## src/rtl/uart_pkg.sv

```systemverilog
// Shared UART transmit definitions: FSM state encoding and TX line mux selects.
// Used by the TX controller and by the TX top that owns the line mux.
package uart_pkg;

    typedef enum logic [2:0] {
        StIdle,
        StStart,
        StData,
        StParity,
        StStop
    } tx_state_e;

    localparam logic [1:0] SEL_START = 2'b00;
    localparam logic [1:0] SEL_STOP  = 2'b01;
    localparam logic [1:0] SEL_DATA  = 2'b10;
    localparam logic [1:0] SEL_PAR   = 2'b11;

    // Idle and stop both drive the line high, so they share SEL_STOP.
    function automatic logic [1:0] state_to_sel(tx_state_e state);
        logic [1:0] sel;
        case (state)
            StStart:  sel = SEL_START;
            StData:   sel = SEL_DATA;
            StParity: sel = SEL_PAR;
            default:  sel = SEL_STOP;
        endcase
        return sel;
    endfunction

endpackage

```

## src/rtl/uart_tx_ctrl_if.sv

```systemverilog
// Request/frame-control bundle between a byte source, the TX controller and the TX line mux.
// The master drives the request side; the slave (controller) drives the mux controls.
interface uart_tx_ctrl_if #(
    parameter int unsigned DATA_WIDTH = 8
);
    logic [DATA_WIDTH-1:0] P_DATA;
    logic                  Data_Valid;
    logic                  PAR_EN;
    logic                  PAR_TYP;
    logic [1:0]            Mux_Sel;
    logic                  Ser_Data;
    logic                  Par_Bit;
    logic                  Busy;

    modport master (
        output P_DATA,
        output Data_Valid,
        output PAR_EN,
        output PAR_TYP,
        input  Mux_Sel,
        input  Ser_Data,
        input  Par_Bit,
        input  Busy
    );

    modport slave (
        input  P_DATA,
        input  Data_Valid,
        input  PAR_EN,
        input  PAR_TYP,
        output Mux_Sel,
        output Ser_Data,
        output Par_Bit,
        output Busy
    );

endinterface

```

## src/rtl/uart_serializer.sv

```systemverilog
// LSB-first shift register with bit counter for the UART transmitter.
// load captures a new word and clears the count; each shift_en cycle advances one bit.
module uart_serializer #(
    parameter int unsigned DATA_WIDTH = 8
) (
    input  logic                  CLK,
    input  logic                  RST,
    input  logic                  load,
    input  logic                  shift_en,
    input  logic [DATA_WIDTH-1:0] load_data,
    output logic                  ser_bit,
    output logic                  done
);

    localparam int unsigned CntW = (DATA_WIDTH > 1) ? $clog2(DATA_WIDTH) : 1;

    logic [DATA_WIDTH-1:0] shift_q;
    logic [CntW-1:0]       cnt_q;

    always_ff @(posedge CLK or negedge RST) begin
        if (!RST) begin
            shift_q <= '0;
            cnt_q   <= '0;
        end else if (load) begin
            shift_q <= load_data;
            cnt_q   <= '0;
        end else if (shift_en) begin
            shift_q <= shift_q >> 1;
            cnt_q   <= cnt_q + 1'b1;
        end
    end

    assign ser_bit = shift_q[0];
    // Asserted during the last data bit so the FSM leaves DATA after exactly DATA_WIDTH cycles.
    assign done    = (cnt_q == CntW'(DATA_WIDTH - 1));

endmodule

```

## src/rtl/uart_tx_ctrl.sv

```systemverilog
// UART transmit frame controller: Moore FSM sequencing start, data, optional parity and stop.
// Requests are taken only in IDLE or STOP, so a STOP-cycle request chains frames back-to-back.
module uart_tx_ctrl
    import uart_pkg::*;
#(
    parameter int unsigned DATA_WIDTH = 8
) (
    input  logic           CLK,
    input  logic           RST,
    uart_tx_ctrl_if.slave  bus
);

    tx_state_e             state_q;
    logic [DATA_WIDTH-1:0] data_q;
    logic                  par_en_q;
    logic                  par_typ_q;
    logic                  accept;
    logic                  ser_bit;
    logic                  ser_done;

    assign accept = bus.Data_Valid && ((state_q == StIdle) || (state_q == StStop));

    always_ff @(posedge CLK or negedge RST) begin
        if (!RST) begin
            state_q   <= StIdle;
            data_q    <= '0;
            par_en_q  <= 1'b0;
            par_typ_q <= 1'b0;
        end else begin
            if (accept) begin
                data_q    <= bus.P_DATA;
                par_en_q  <= bus.PAR_EN;
                par_typ_q <= bus.PAR_TYP;
            end
            case (state_q)
                StIdle:   if (accept) state_q <= StStart;
                StStart:  state_q <= StData;
                StData:   if (ser_done) state_q <= par_en_q ? StParity : StStop;
                StParity: state_q <= StStop;
                StStop:   state_q <= accept ? StStart : StIdle;
                default:  state_q <= StIdle;
            endcase
        end
    end

    uart_serializer #(
        .DATA_WIDTH (DATA_WIDTH)
    ) u_serializer (
        .CLK       (CLK),
        .RST       (RST),
        .load      (accept),
        .shift_en  (state_q == StData),
        .load_data (bus.P_DATA),
        .ser_bit   (ser_bit),
        .done      (ser_done)
    );

    assign bus.Mux_Sel  = state_to_sel(state_q);
    assign bus.Busy     = (state_q != StIdle);
    assign bus.Ser_Data = (state_q == StData) && ser_bit;
    // Parity comes from the latched word, so it holds for the whole frame.
    assign bus.Par_Bit  = (^data_q) ^ par_typ_q;

endmodule
```

## src/flat_wrapper.sv

```systemverilog
// flat-port wrapper written by rule: the top's interface ports become plain ports
module uart_tx_ctrl_flat import uart_pkg::*;
#(
    parameter int unsigned DATA_WIDTH = 8
)
  (CLK, RST, bus_P_DATA, bus_Data_Valid, bus_PAR_EN, bus_PAR_TYP, bus_Mux_Sel, bus_Ser_Data, bus_Par_Bit, bus_Busy);
  uart_tx_ctrl_if #(.DATA_WIDTH(DATA_WIDTH)) bus_i ();
  input  logic CLK;
  input  logic RST;
  input wire logic [$bits(bus_i.P_DATA)-1:0] bus_P_DATA;
  input wire logic [$bits(bus_i.Data_Valid)-1:0] bus_Data_Valid;
  input wire logic [$bits(bus_i.PAR_EN)-1:0] bus_PAR_EN;
  input wire logic [$bits(bus_i.PAR_TYP)-1:0] bus_PAR_TYP;
  output wire logic [$bits(bus_i.Mux_Sel)-1:0] bus_Mux_Sel;
  output wire logic [$bits(bus_i.Ser_Data)-1:0] bus_Ser_Data;
  output wire logic [$bits(bus_i.Par_Bit)-1:0] bus_Par_Bit;
  output wire logic [$bits(bus_i.Busy)-1:0] bus_Busy;
  assign bus_i.P_DATA = bus_P_DATA;
  assign bus_i.Data_Valid = bus_Data_Valid;
  assign bus_i.PAR_EN = bus_PAR_EN;
  assign bus_i.PAR_TYP = bus_PAR_TYP;
  assign bus_Mux_Sel = bus_i.Mux_Sel;
  assign bus_Ser_Data = bus_i.Ser_Data;
  assign bus_Par_Bit = bus_i.Par_Bit;
  assign bus_Busy = bus_i.Busy;
  uart_tx_ctrl #(.DATA_WIDTH(DATA_WIDTH)) u_core (.CLK(CLK), .RST(RST), .bus(bus_i));
endmodule
```

## config.mk

```make
export PLATFORM = ihp-sg13g2
export DESIGN_NAME = uart_tx_ctrl_flat
export DESIGN_NICKNAME = d
export VERILOG_FILES = /design/src/rtl/uart_pkg.sv /design/src/rtl/uart_tx_ctrl_if.sv /design/src/rtl/uart_serializer.sv /design/src/rtl/uart_tx_ctrl.sv /design/src/flat_wrapper.sv
export SDC_FILE = /design/constraint.sdc
export NUM_CORES = 1
export LEC_CHECK = 0
export BUFFER_PORTS_ARGS = -buffer_cell sg13g2_buf_4
export CORE_UTILIZATION = 50
export DETAILED_ROUTE_END_ITERATION = 16
export PLACE_DENSITY = 0.73
export REMOVE_ABC_BUFFERS = 1
export SKIP_CTS_REPAIR_TIMING = 1
export SYNTH_ARGS = -nofsm -noshare
export SYNTH_HDL_FRONTEND = slang
export SYNTH_SLANG_ARGS = --single-unit
```

## constraint.sdc

```tcl
create_clock -name CLK -period 0.96 [get_ports CLK]
set_clock_uncertainty 0.15 [all_clocks]
set_input_delay 0.192 -clock CLK [delete_from_list [all_inputs] [get_ports CLK]]
set_output_delay 0.192 -clock CLK [all_outputs]
set_load 0.1 [all_outputs]
```

==> out/results.txt, run 1 <==
Global-route wire length before repair: 5540 um
Area delta synth->final: 44.5%
Tapcell Cnt: 0
N_diodes: 0
Max Cap Violations: 0
Detail Route Metal3 WL: 1550 um
Worst r2r dst: u_core.state_q[0]$_DFFE_PN0P_
Commonest non-fill, non-tap cells in the layout: dfrbpq_1 (20), buf_1 (15), buf_4 (13), buf_8 (13), buf_2 (11)
Pre-antenna DRT Iters: 4
Critical Path Start Type: flop
Outcome: complete, but fails checks
Failing checks: negative setup slack
Largest fanout on the critical path: 2
Num ports: 18
Initial antenna violation count: 0
# DRC: 0
Core Rows: 16
Crit share post-route: 1.40
Critical path class: reg -> out
RSZ-0062 raised after global routing: yes
Pins Over Slew Limit: 0
Vias in the first global route: 942
Seq/Total Area, Yosys: 0.575
Share of layout cells above drive strength 1: 0.366
Critical Path RT: 620 ps
Synth Warn #: 1
FF-to-FF setup slack: -170 ps
Hold path start: bus_PAR_EN
Worst Reg-to-Reg Cells: 6
Commonest non-fill, non-tap cell in the layout: dfrbpq_1
Fin area: 0.00296 mm2
Final HPWL DP: 2560 um
Worst setup startpoint: u_core.par_typ_q$_DFFE_PN0P_
Clock Sinks: 24
Crit Reg-Reg Startpoint: u_core.state_q[1]$_DFFE_PN0P_
CTS tree: built
GR peak layer: Metal2
Final worst slack: -385 ps
Syn_area_per_cell: 19.3 um2
Final hold violation count: 0
Placed insts: 145
Core Region: 0.00383 mm2
Metal4 Use GR: 0
Ys flop type: dfrbpq_1
Die ar.: 0.00980 mm2
Root buf cell: buf_2
WHS: 21.7 ps
Grt total ovfl: 0
# nets final: 176
Hold depth: 2
Die Width: 99.0 um
Worst path slowest cell: dfrbpq_1
Clock transition at path regs: 70 ps
Synth Instances: 106
Synth Register Bits: 24
Max incr delay on CP: 200 ps
Final GP Congestion: 0.451
Final setup fails: 28
Total track usage: 0.0533
Max-slew headroom: 0.947
Largest net degree at the start of global routing: 9
Hold Crit Class: in -> reg
GRT Metal3 Usage: 0.0816
Hold EP: u_core.par_en_q$_DFFE_PN0P_
Synth top area cells: dfrbpq_1 (57%), mux2_1 (8.0%), xnor2_1 (6.4%), a22oi_1 (3.7%), nand2_1 (3.5%)
Setup crit end kind: primary output
Non-Filler Instances: 161
Critical Path AT: 1000 ps
Crit-path cells: xnor2_1 > xnor2_1 > xnor2_1 > xnor2_1 > buf_8
Worst-Margin Slew: 133 ps
Unique masters post-synth: 23
Port Buffer Count: 17
Die height: 99.0 um
Cts bufs inserted: 5
WL Metal2: 2450 um
Drt wl/cell: 25.2 um
Final min period: 1350 ps
Via Count: 928
Vias per Instance: 5.76
H-tree levels: 2
Maximum clock frequency: 0.743 GHz
Post-synthesis cell area: 0.00205 mm2
Max clock buf depth: 2
Drt total wl: 4060 um
CP most frequent cell: xnor2_1
Pins over their fanout limit: 0
Iter 0 DRT Violations: 73
Post-synth top area share: 0.575
Metal2 GRT Util: 0.139
Post-synth top area cell: dfrbpq_1
Worst skew pair latency: 200 ps
Post-DRT Antenna Nets: 0
Initial Util: 0.534
Metal4 WL: 58 um
Fillcell total: 153
Placed Area: 0.00247 mm2
[cell families after synthesis]
family	after synthesis	share of synthesized area
AOI/OAI and AO/OA	21	0.101
DFF	24	0.575
muxes	9	0.0798
buffers and inverters	13	0.0461
xor gates and xnor gates	11	0.0780
and+or+nand+nor	28	0.121
[per-layer routing]
layer,part of all wire,up-vias
Metal2,0.60,434
Metal3,0.38,11
Metal1,-,483
Metal5,0,-
Metal4,0.014,0
[metrics by stage]
step | TNS, ps | util | worst slack, ps
global placement | -673 | 0.644 | -186
CTS | -2400 | 0.656 | -436
finish | -2310 | 0.772 | -385
detailed placement | -703 | 0.644 | -193
floorplan | -5560 | - | -561
global route | -3620 | 0.772 | -468
[state kept, by name, indices dropped and copies added (netlist names)]
| signal | flops |
|---|---|
| u_core.data_q | 8 |
| u_core.u_serializer.shift_q | 8 |
| u_core.state_q | 3 |
| u_core.u_serializer.cnt_q | 3 |
| u_core.par_en_q | 1 |
| u_core.par_typ_q | 1 |
[layout make-up]
cell class	instances	area (um2)	share of cell area
sequential	24	1180	0.400
timing repair buffer	53	844	0.285
multi-input combinational	69	831	0.281
inverter	10	54.4	0.0184
clock buffer	5	45.4	0.0153
[Yosys cell counts (2+ instances only)]
| cell type | instances |
|---|---|
| dfrbpq_1 | 24 |
| inv_1 | 10 |
| nand2_1 | 10 |
| mux2_1 | 9 |
| xnor2_1 | 9 |
| a21oi_1 | 7 |
| a22oi_1 | 7 |
| o21ai_1 | 6 |
| nor2_1 | 4 |
| nor2b_1 | 3 |
| nand2b_2 | 2 |
| nor2_2 | 2 |
| nor3_1 | 2 |
| xor2_1 | 2 |
[critical path, delay by kind of cell, from the launching register on]
kind | cells | cell delay [ps]
flops | 1 | 200
xor+xnor | 4 | 460
buf+inv | 1 | 140
[how the worst max path moves through the flow]
stage	end	slack [ps]	cells past startpoint
after floorplan	u_core.state_q[0]$_DFFE_PN0P_	-560	4
after global placement	bus_Par_Bit	-190	5
after detailed placement	bus_Par_Bit	-190	5
after CTS	bus_Par_Bit	-440	5
after global routing	bus_Par_Bit	-470	5
final	bus_Par_Bit	-390	5
Power of run 1 is left out: the tool's default activity adds up to more than one toggle a clock period on the data nets, which glitch-free logic cannot reach.
==> run 2: changes to the inputs <==
- ABC_AREA: default -> 1
- CELL_PAD_IN_SITES_DETAIL_PLACEMENT: default -> 0
- CELL_PAD_IN_SITES_GLOBAL_PLACEMENT: default -> 1
- CORE_UTILIZATION: 50 -> 40
==> out/results.txt, run 2 <==
Worst skew pair latency: 190 ps
Vias per Instance: 5.19
Synth Register Bits: 24
Synth Warn #: 1
Final hold violation count: 0
Setup crit end kind: primary output
# nets final: 205
Share of layout cells above drive strength 1: 0.416
Global-route wire length before repair: 5840 um
N_diodes: 0
Max-slew headroom: 0.929
Post-DRT Antenna Nets: 0
Drt wl/cell: 20.4 um
Syn_area_per_cell: 16.1 um2
Crit share post-route: 1.33
WHS: 14.0 ps
Final setup fails: 29
Die Width: 107 um
Post-synth top area cell: dfrbpq_1
RSZ-0062 raised after global routing: yes
Iter 0 DRT Violations: 61
Cts bufs inserted: 5
Count leader, synth: dfrbpq_1
Final HPWL DP: 2760 um
Core Rows: 18
Core Region: 0.00487 mm2
Largest regs: u_core.data_q x8, u_core.u_serializer.shift_q x8
Unique masters post-synth: 22
Max Cap Violations: 0
Grt total ovfl: 0
Total track usage: 0.0470
Synth top area cells: dfrbpq_1 (57%), o21ai_1 (7.4%), nand2_1 (6.3%), inv_1 (5.5%), xnor2_1 (3.5%)
Port Buffer Count: 17
Setup WS pre-CTS: -189 ps
Tapcell Cnt: 0
Maximum clock frequency: 0.781 GHz
Initial Util: 0.427
Ys flop type: dfrbpq_1
WL Metal2: 2400 um
Max clock buf depth: 2
Final worst slack: -321 ps
Post-synth top area share: 0.566
Area delta synth->final: 48.9%
Pins Over Slew Limit: 0
Critical Path RT: 620 ps
Initial antenna violation count: 0
Largest fanout on the critical path: 4
Final GP Congestion: 0.475
Metal4 WL: 25 um
Worst-Margin Slew: 178 ps
Root buf cell: buf_4
Vias in the first global route: 984
Pre-antenna DRT Iters: 4
Critical Path AT: 940 ps
Seq/Total Area, Yosys: 0.566
H-tree levels: 2
Pins over their fanout limit: 0
Detail Route Metal3 WL: 1450 um
Critical Path Start Type: flop
Hold Crit Class: in -> reg
Num ports: 18
Placed Area: 0.00256 mm2
Clock Sinks: 24
Final min period: 1280 ps
Largest net degree at the start of global routing: 9
Post-synthesis cell area: 0.00208 mm2
Drt total wl: 3880 um
Die height: 107 um
CTS tree: built
Commonest non-fill, non-tap cell in the layout: buf_1
Outcome: complete, but fails checks
Commonest non-fill, non-tap cells in the layout: buf_1 (24), dfrbpq_1 (20), inv_1 (18)
Synth cell count leaders: dfrbpq_1 (24), inv_1 (21), nand2_1 (18)
Fin area: 0.00309 mm2
Critical path class: reg -> out
Synth Instances: 129
# DRC: 0
Clock transition at path regs: 40 ps
Via Count: 987
Failing checks: negative setup slack
Die ar.: 0.0115 mm2
Fillcell total: 258
[run 2: changes by cell type after synthesis, moves of 3 or more]
cell	before	now
nand2_2	0	4
nand2_1	10	18
mux2_1	9	1
inv_1	10	21
nand3_1	1	4
xnor2_1	9	5
a21oi_1	7	4
o21ai_1	6	17
nor2_1	4	8
[run 2: layer usage]
metal | share of wire | global-route usage | vias to the layer above
Metal5 | 0 | 0 | -
Metal4 | 0.0065 | 0 | 0
Metal3 | 0.37 | 0.0727 | 7
Metal2 | 0.62 | 0.121 | 424
Metal1 | - | - | 556
[run 2: critical path, cell delays in order, from the launching register on]
cell	delay [ps]
dfrbpq_2	210
xnor2_1	90
nand2_1	80
nand2_1	50
nand2b_1	70
nand2_1	50
nand2_2	50
nand2_2	40
buf_8	110
[run 2: path summary, 6_finish.rpt]
kind | cells after the start | slack (ps) | to | from
worst max-delay path | 8 | -320 | bus_Par_Bit | u_core.data_q[1]$_DFFE_PN0P_
worst min-delay path | 3 | 10 | u_core.data_q[2]$_DFFE_PN0P_ | bus_P_DATA[2]
worst max register to register | 8 | -210 | u_core.u_serializer.shift_q[2]$_DFFE_PN0P_ | u_core.state_q[1]$_DFFE_PN0P_
min in group asynchronous | 1 | 30 | u_core.u_serializer.shift_q[7]$_DFFE_PN0P_ | RST
worst min register to register | 2 | 150 | u_core.u_serializer.shift_q[1]$_DFFE_PN0P_ | u_core.u_serializer.shift_q[2]$_DFFE_PN0P_
max in group asynchronous | 2 | 430 | u_core.u_serializer.shift_q[2]$_DFFE_PN0P_ | RST
[run 2: layout make-up]
cell class | instances | area (um2) | area share
sequential | 24 | 1180 | 0.383
clock buffer | 5 | 72.6 | 0.0235
timing repair buffer | 58 | 846 | 0.274
inverter | 25 | 163 | 0.0528
multi-input combinational | 78 | 826 | 0.267
[run 2: logic make-up (layout without fill, tap and decap cells)]
| family | after synthesis | count (layout) | synth area share |
|---|---|---|---|
| flip-flops | 24 | 24 | 0.566 |
| XOR/XNOR | 6 | 6 | 0.0420 |
| AND/OR/NAND/NOR | 43 | 43 | 0.172 |
| AO/OA/AOI/OAI | 28 | 28 | 0.129 |
| multiplexers | 1 | 1 | 0.00874 |
| buffers and inverters | 27 | 88 | 0.0813 |
[run 2: through the flow]
step / util / cells / TNS [ps]
floorplan: - / 127 / -7880
global placement: 0.527 / 175 / -797
detailed placement: 0.527 / 175 / -1910
CTS: 0.542 / 180 / -3360
global route: 0.635 / 190 / -5320
finish: 0.635 / 190 / -3650
Power of run 2 is left out for the same reason.
==> run 3: changes to the inputs <==
- CELL_PAD_IN_SITES_DETAIL_PLACEMENT: 0 -> default
- CELL_PAD_IN_SITES_GLOBAL_PLACEMENT: 1 -> default
- CORE_UTILIZATION: 40 -> 50
==> out/results.txt, run 3 (synthesized netlist as in run 2, its figures left out) <==
CTS tree: built
Share of layout cells above drive strength 1: 0.396
Pre-antenna DRT Iters: 4
Largest regs: u_core.data_q x8, u_core.u_serializer.shift_q x8
Port Buffer Count: 17
Core Region: 0.00386 mm2
Initial antenna violation count: 0
Crit share post-route: 1.36
Max Cap Violations: 0
Critical Path RT: 620 ps
Clock Sinks: 24
Commonest non-fill, non-tap cells in the layout: buf_1 (35), inv_1 (18), nand2_2 (17), o21ai_1 (17), dfrbpq_1 (17)
Initial Util: 0.538
Post-DRT Antenna Nets: 0
Hold Crit Class: in -> reg
Area of the multi-input gates: 831 um2
Num ports: 18
Root buf cell: buf_2
Die ar.: 0.00989 mm2
Core Rows: 16
Commonest non-fill, non-tap cell in the layout: buf_1
Critical Path Start Type: flop
Largest fanout on the critical path: 4
Fillcell total: 128
Outcome: complete, but fails checks
# nets final: 222
H-tree levels: 2
Area delta synth->final: 55.2%
Critical Path AT: 960 ps
Final worst slack: -344 ps
Final setup fails: 21
Register area: 0.00119 mm2
N_diodes: 0
Worst skew pair latency: 200 ps
Die Width: 99.4 um
Final HPWL DP: 2760 um
Pins over their fanout limit: 0
Vias in the first global route: 979
Max clock buf depth: 2
Global-route wire length before repair: 5580 um
Critical path class: reg -> out
Maximum clock frequency: 0.767 GHz
Drt total wl: 4250 um
Clock transition at path regs: 70 ps
Max-slew headroom: 0.924
Final min period: 1300 ps
Via Count: 1127
# DRC: 0
Final GP Congestion: 0.451
Pins Over Slew Limit: 0
WHS: 12.0 ps
Iter 0 DRT Violations: 63
Failing checks: negative setup slack
Vias per Instance: 5.44
Tapcell Cnt: 0
Grt total ovfl: 0
Cts bufs inserted: 5
Setup crit end kind: primary output
Die height: 99.4 um
RSZ-0062 raised after global routing: yes
Total track usage: 0.0528
Final hold violation count: 0
Worst-Margin Slew: 191 ps
Drt wl/cell: 20.5 um
Largest net degree at the start of global routing: 9
## run 3: cell count changes in the layout (fill, tap and decap cells not counted), sizes merged
cell / before / now
buf: 63 / 73
dlygate4sd3: 0 / 7
## run 3: path summary, 6_finish.rpt
| check | startpoint | endpoint | slack [ps] | cells after the start |
|---|---|---|---|---|
| setup / recovery | u_core.data_q[1]$_DFFE_PN0P_ | bus_Par_Bit | -340 | 8 |
| hold / removal | bus_P_DATA[5] | u_core.data_q[5]$_DFFE_PN0P_ | 10 | 3 |
| setup reg to reg | u_core.state_q[1]$_DFFE_PN0P_ | u_core.state_q[2]$_DFFE_PN0P_ | -230 | 10 |
| hold reg to reg | u_core.u_serializer.shift_q[2]$_DFFE_PN0P_ | u_core.u_serializer.shift_q[1]$_DFFE_PN0P_ | 160 | 2 |
| max in group asynchronous | RST | u_core.state_q[1]$_DFFE_PN0P_ | 60 | 3 |
| min in group asynchronous | RST | u_core.u_serializer.shift_q[3]$_DFFE_PN0P_ | 400 | 2 |
## run 3: worst max-delay path, cell delays in order, from the launching register on
cell and delay, ps:
dfrbpq_2 230, xnor2_1 110, nand2_2 60, nand2_1 50, nand2b_1 80, nand2_2 40
nand2_2 50, nand2_2 40, buf_8 110
## run 3: metal layers
layer / global-route usage / part of all wire / routed length (um) / up-vias
Metal2: 0.136 / 0.58 / 2450 / 503
Metal5: 0 / 0 / 0 / -
Metal1: - / - / - / 591
Metal3: 0.0816 / 0.39 / 1660 / 33
Metal4: 0 / 0.034 / 144 / 0
## run 3: area by class of cell
cell class / count / share of cell area
repair buffers: 75 / 0.308
multi-input cells: 78 / 0.258
clock buffers: 5 / 0.0141
inverters: 25 / 0.0507
flip-flops and latches: 24 / 0.369
## run 3: metrics by stage
| step | cells | setup TNS (ps) | setup WS [ps] | instance area [um2] | util |
|---|---|---|---|---|---|
| floorplan | 127 | -7880 | -904 | 2060 | - |
| global route | 207 | -4520 | -409 | 3220 | 0.834 |
| global placement | 177 | -357 | -126 | 2590 | 0.671 |
| CTS | 182 | -2090 | -416 | 2630 | 0.682 |
| detailed placement | 177 | -678 | -185 | 2590 | 0.671 |
| finish | 207 | -2860 | -344 | 3220 | 0.834 |
Power of run 3 is left out for the same reason.
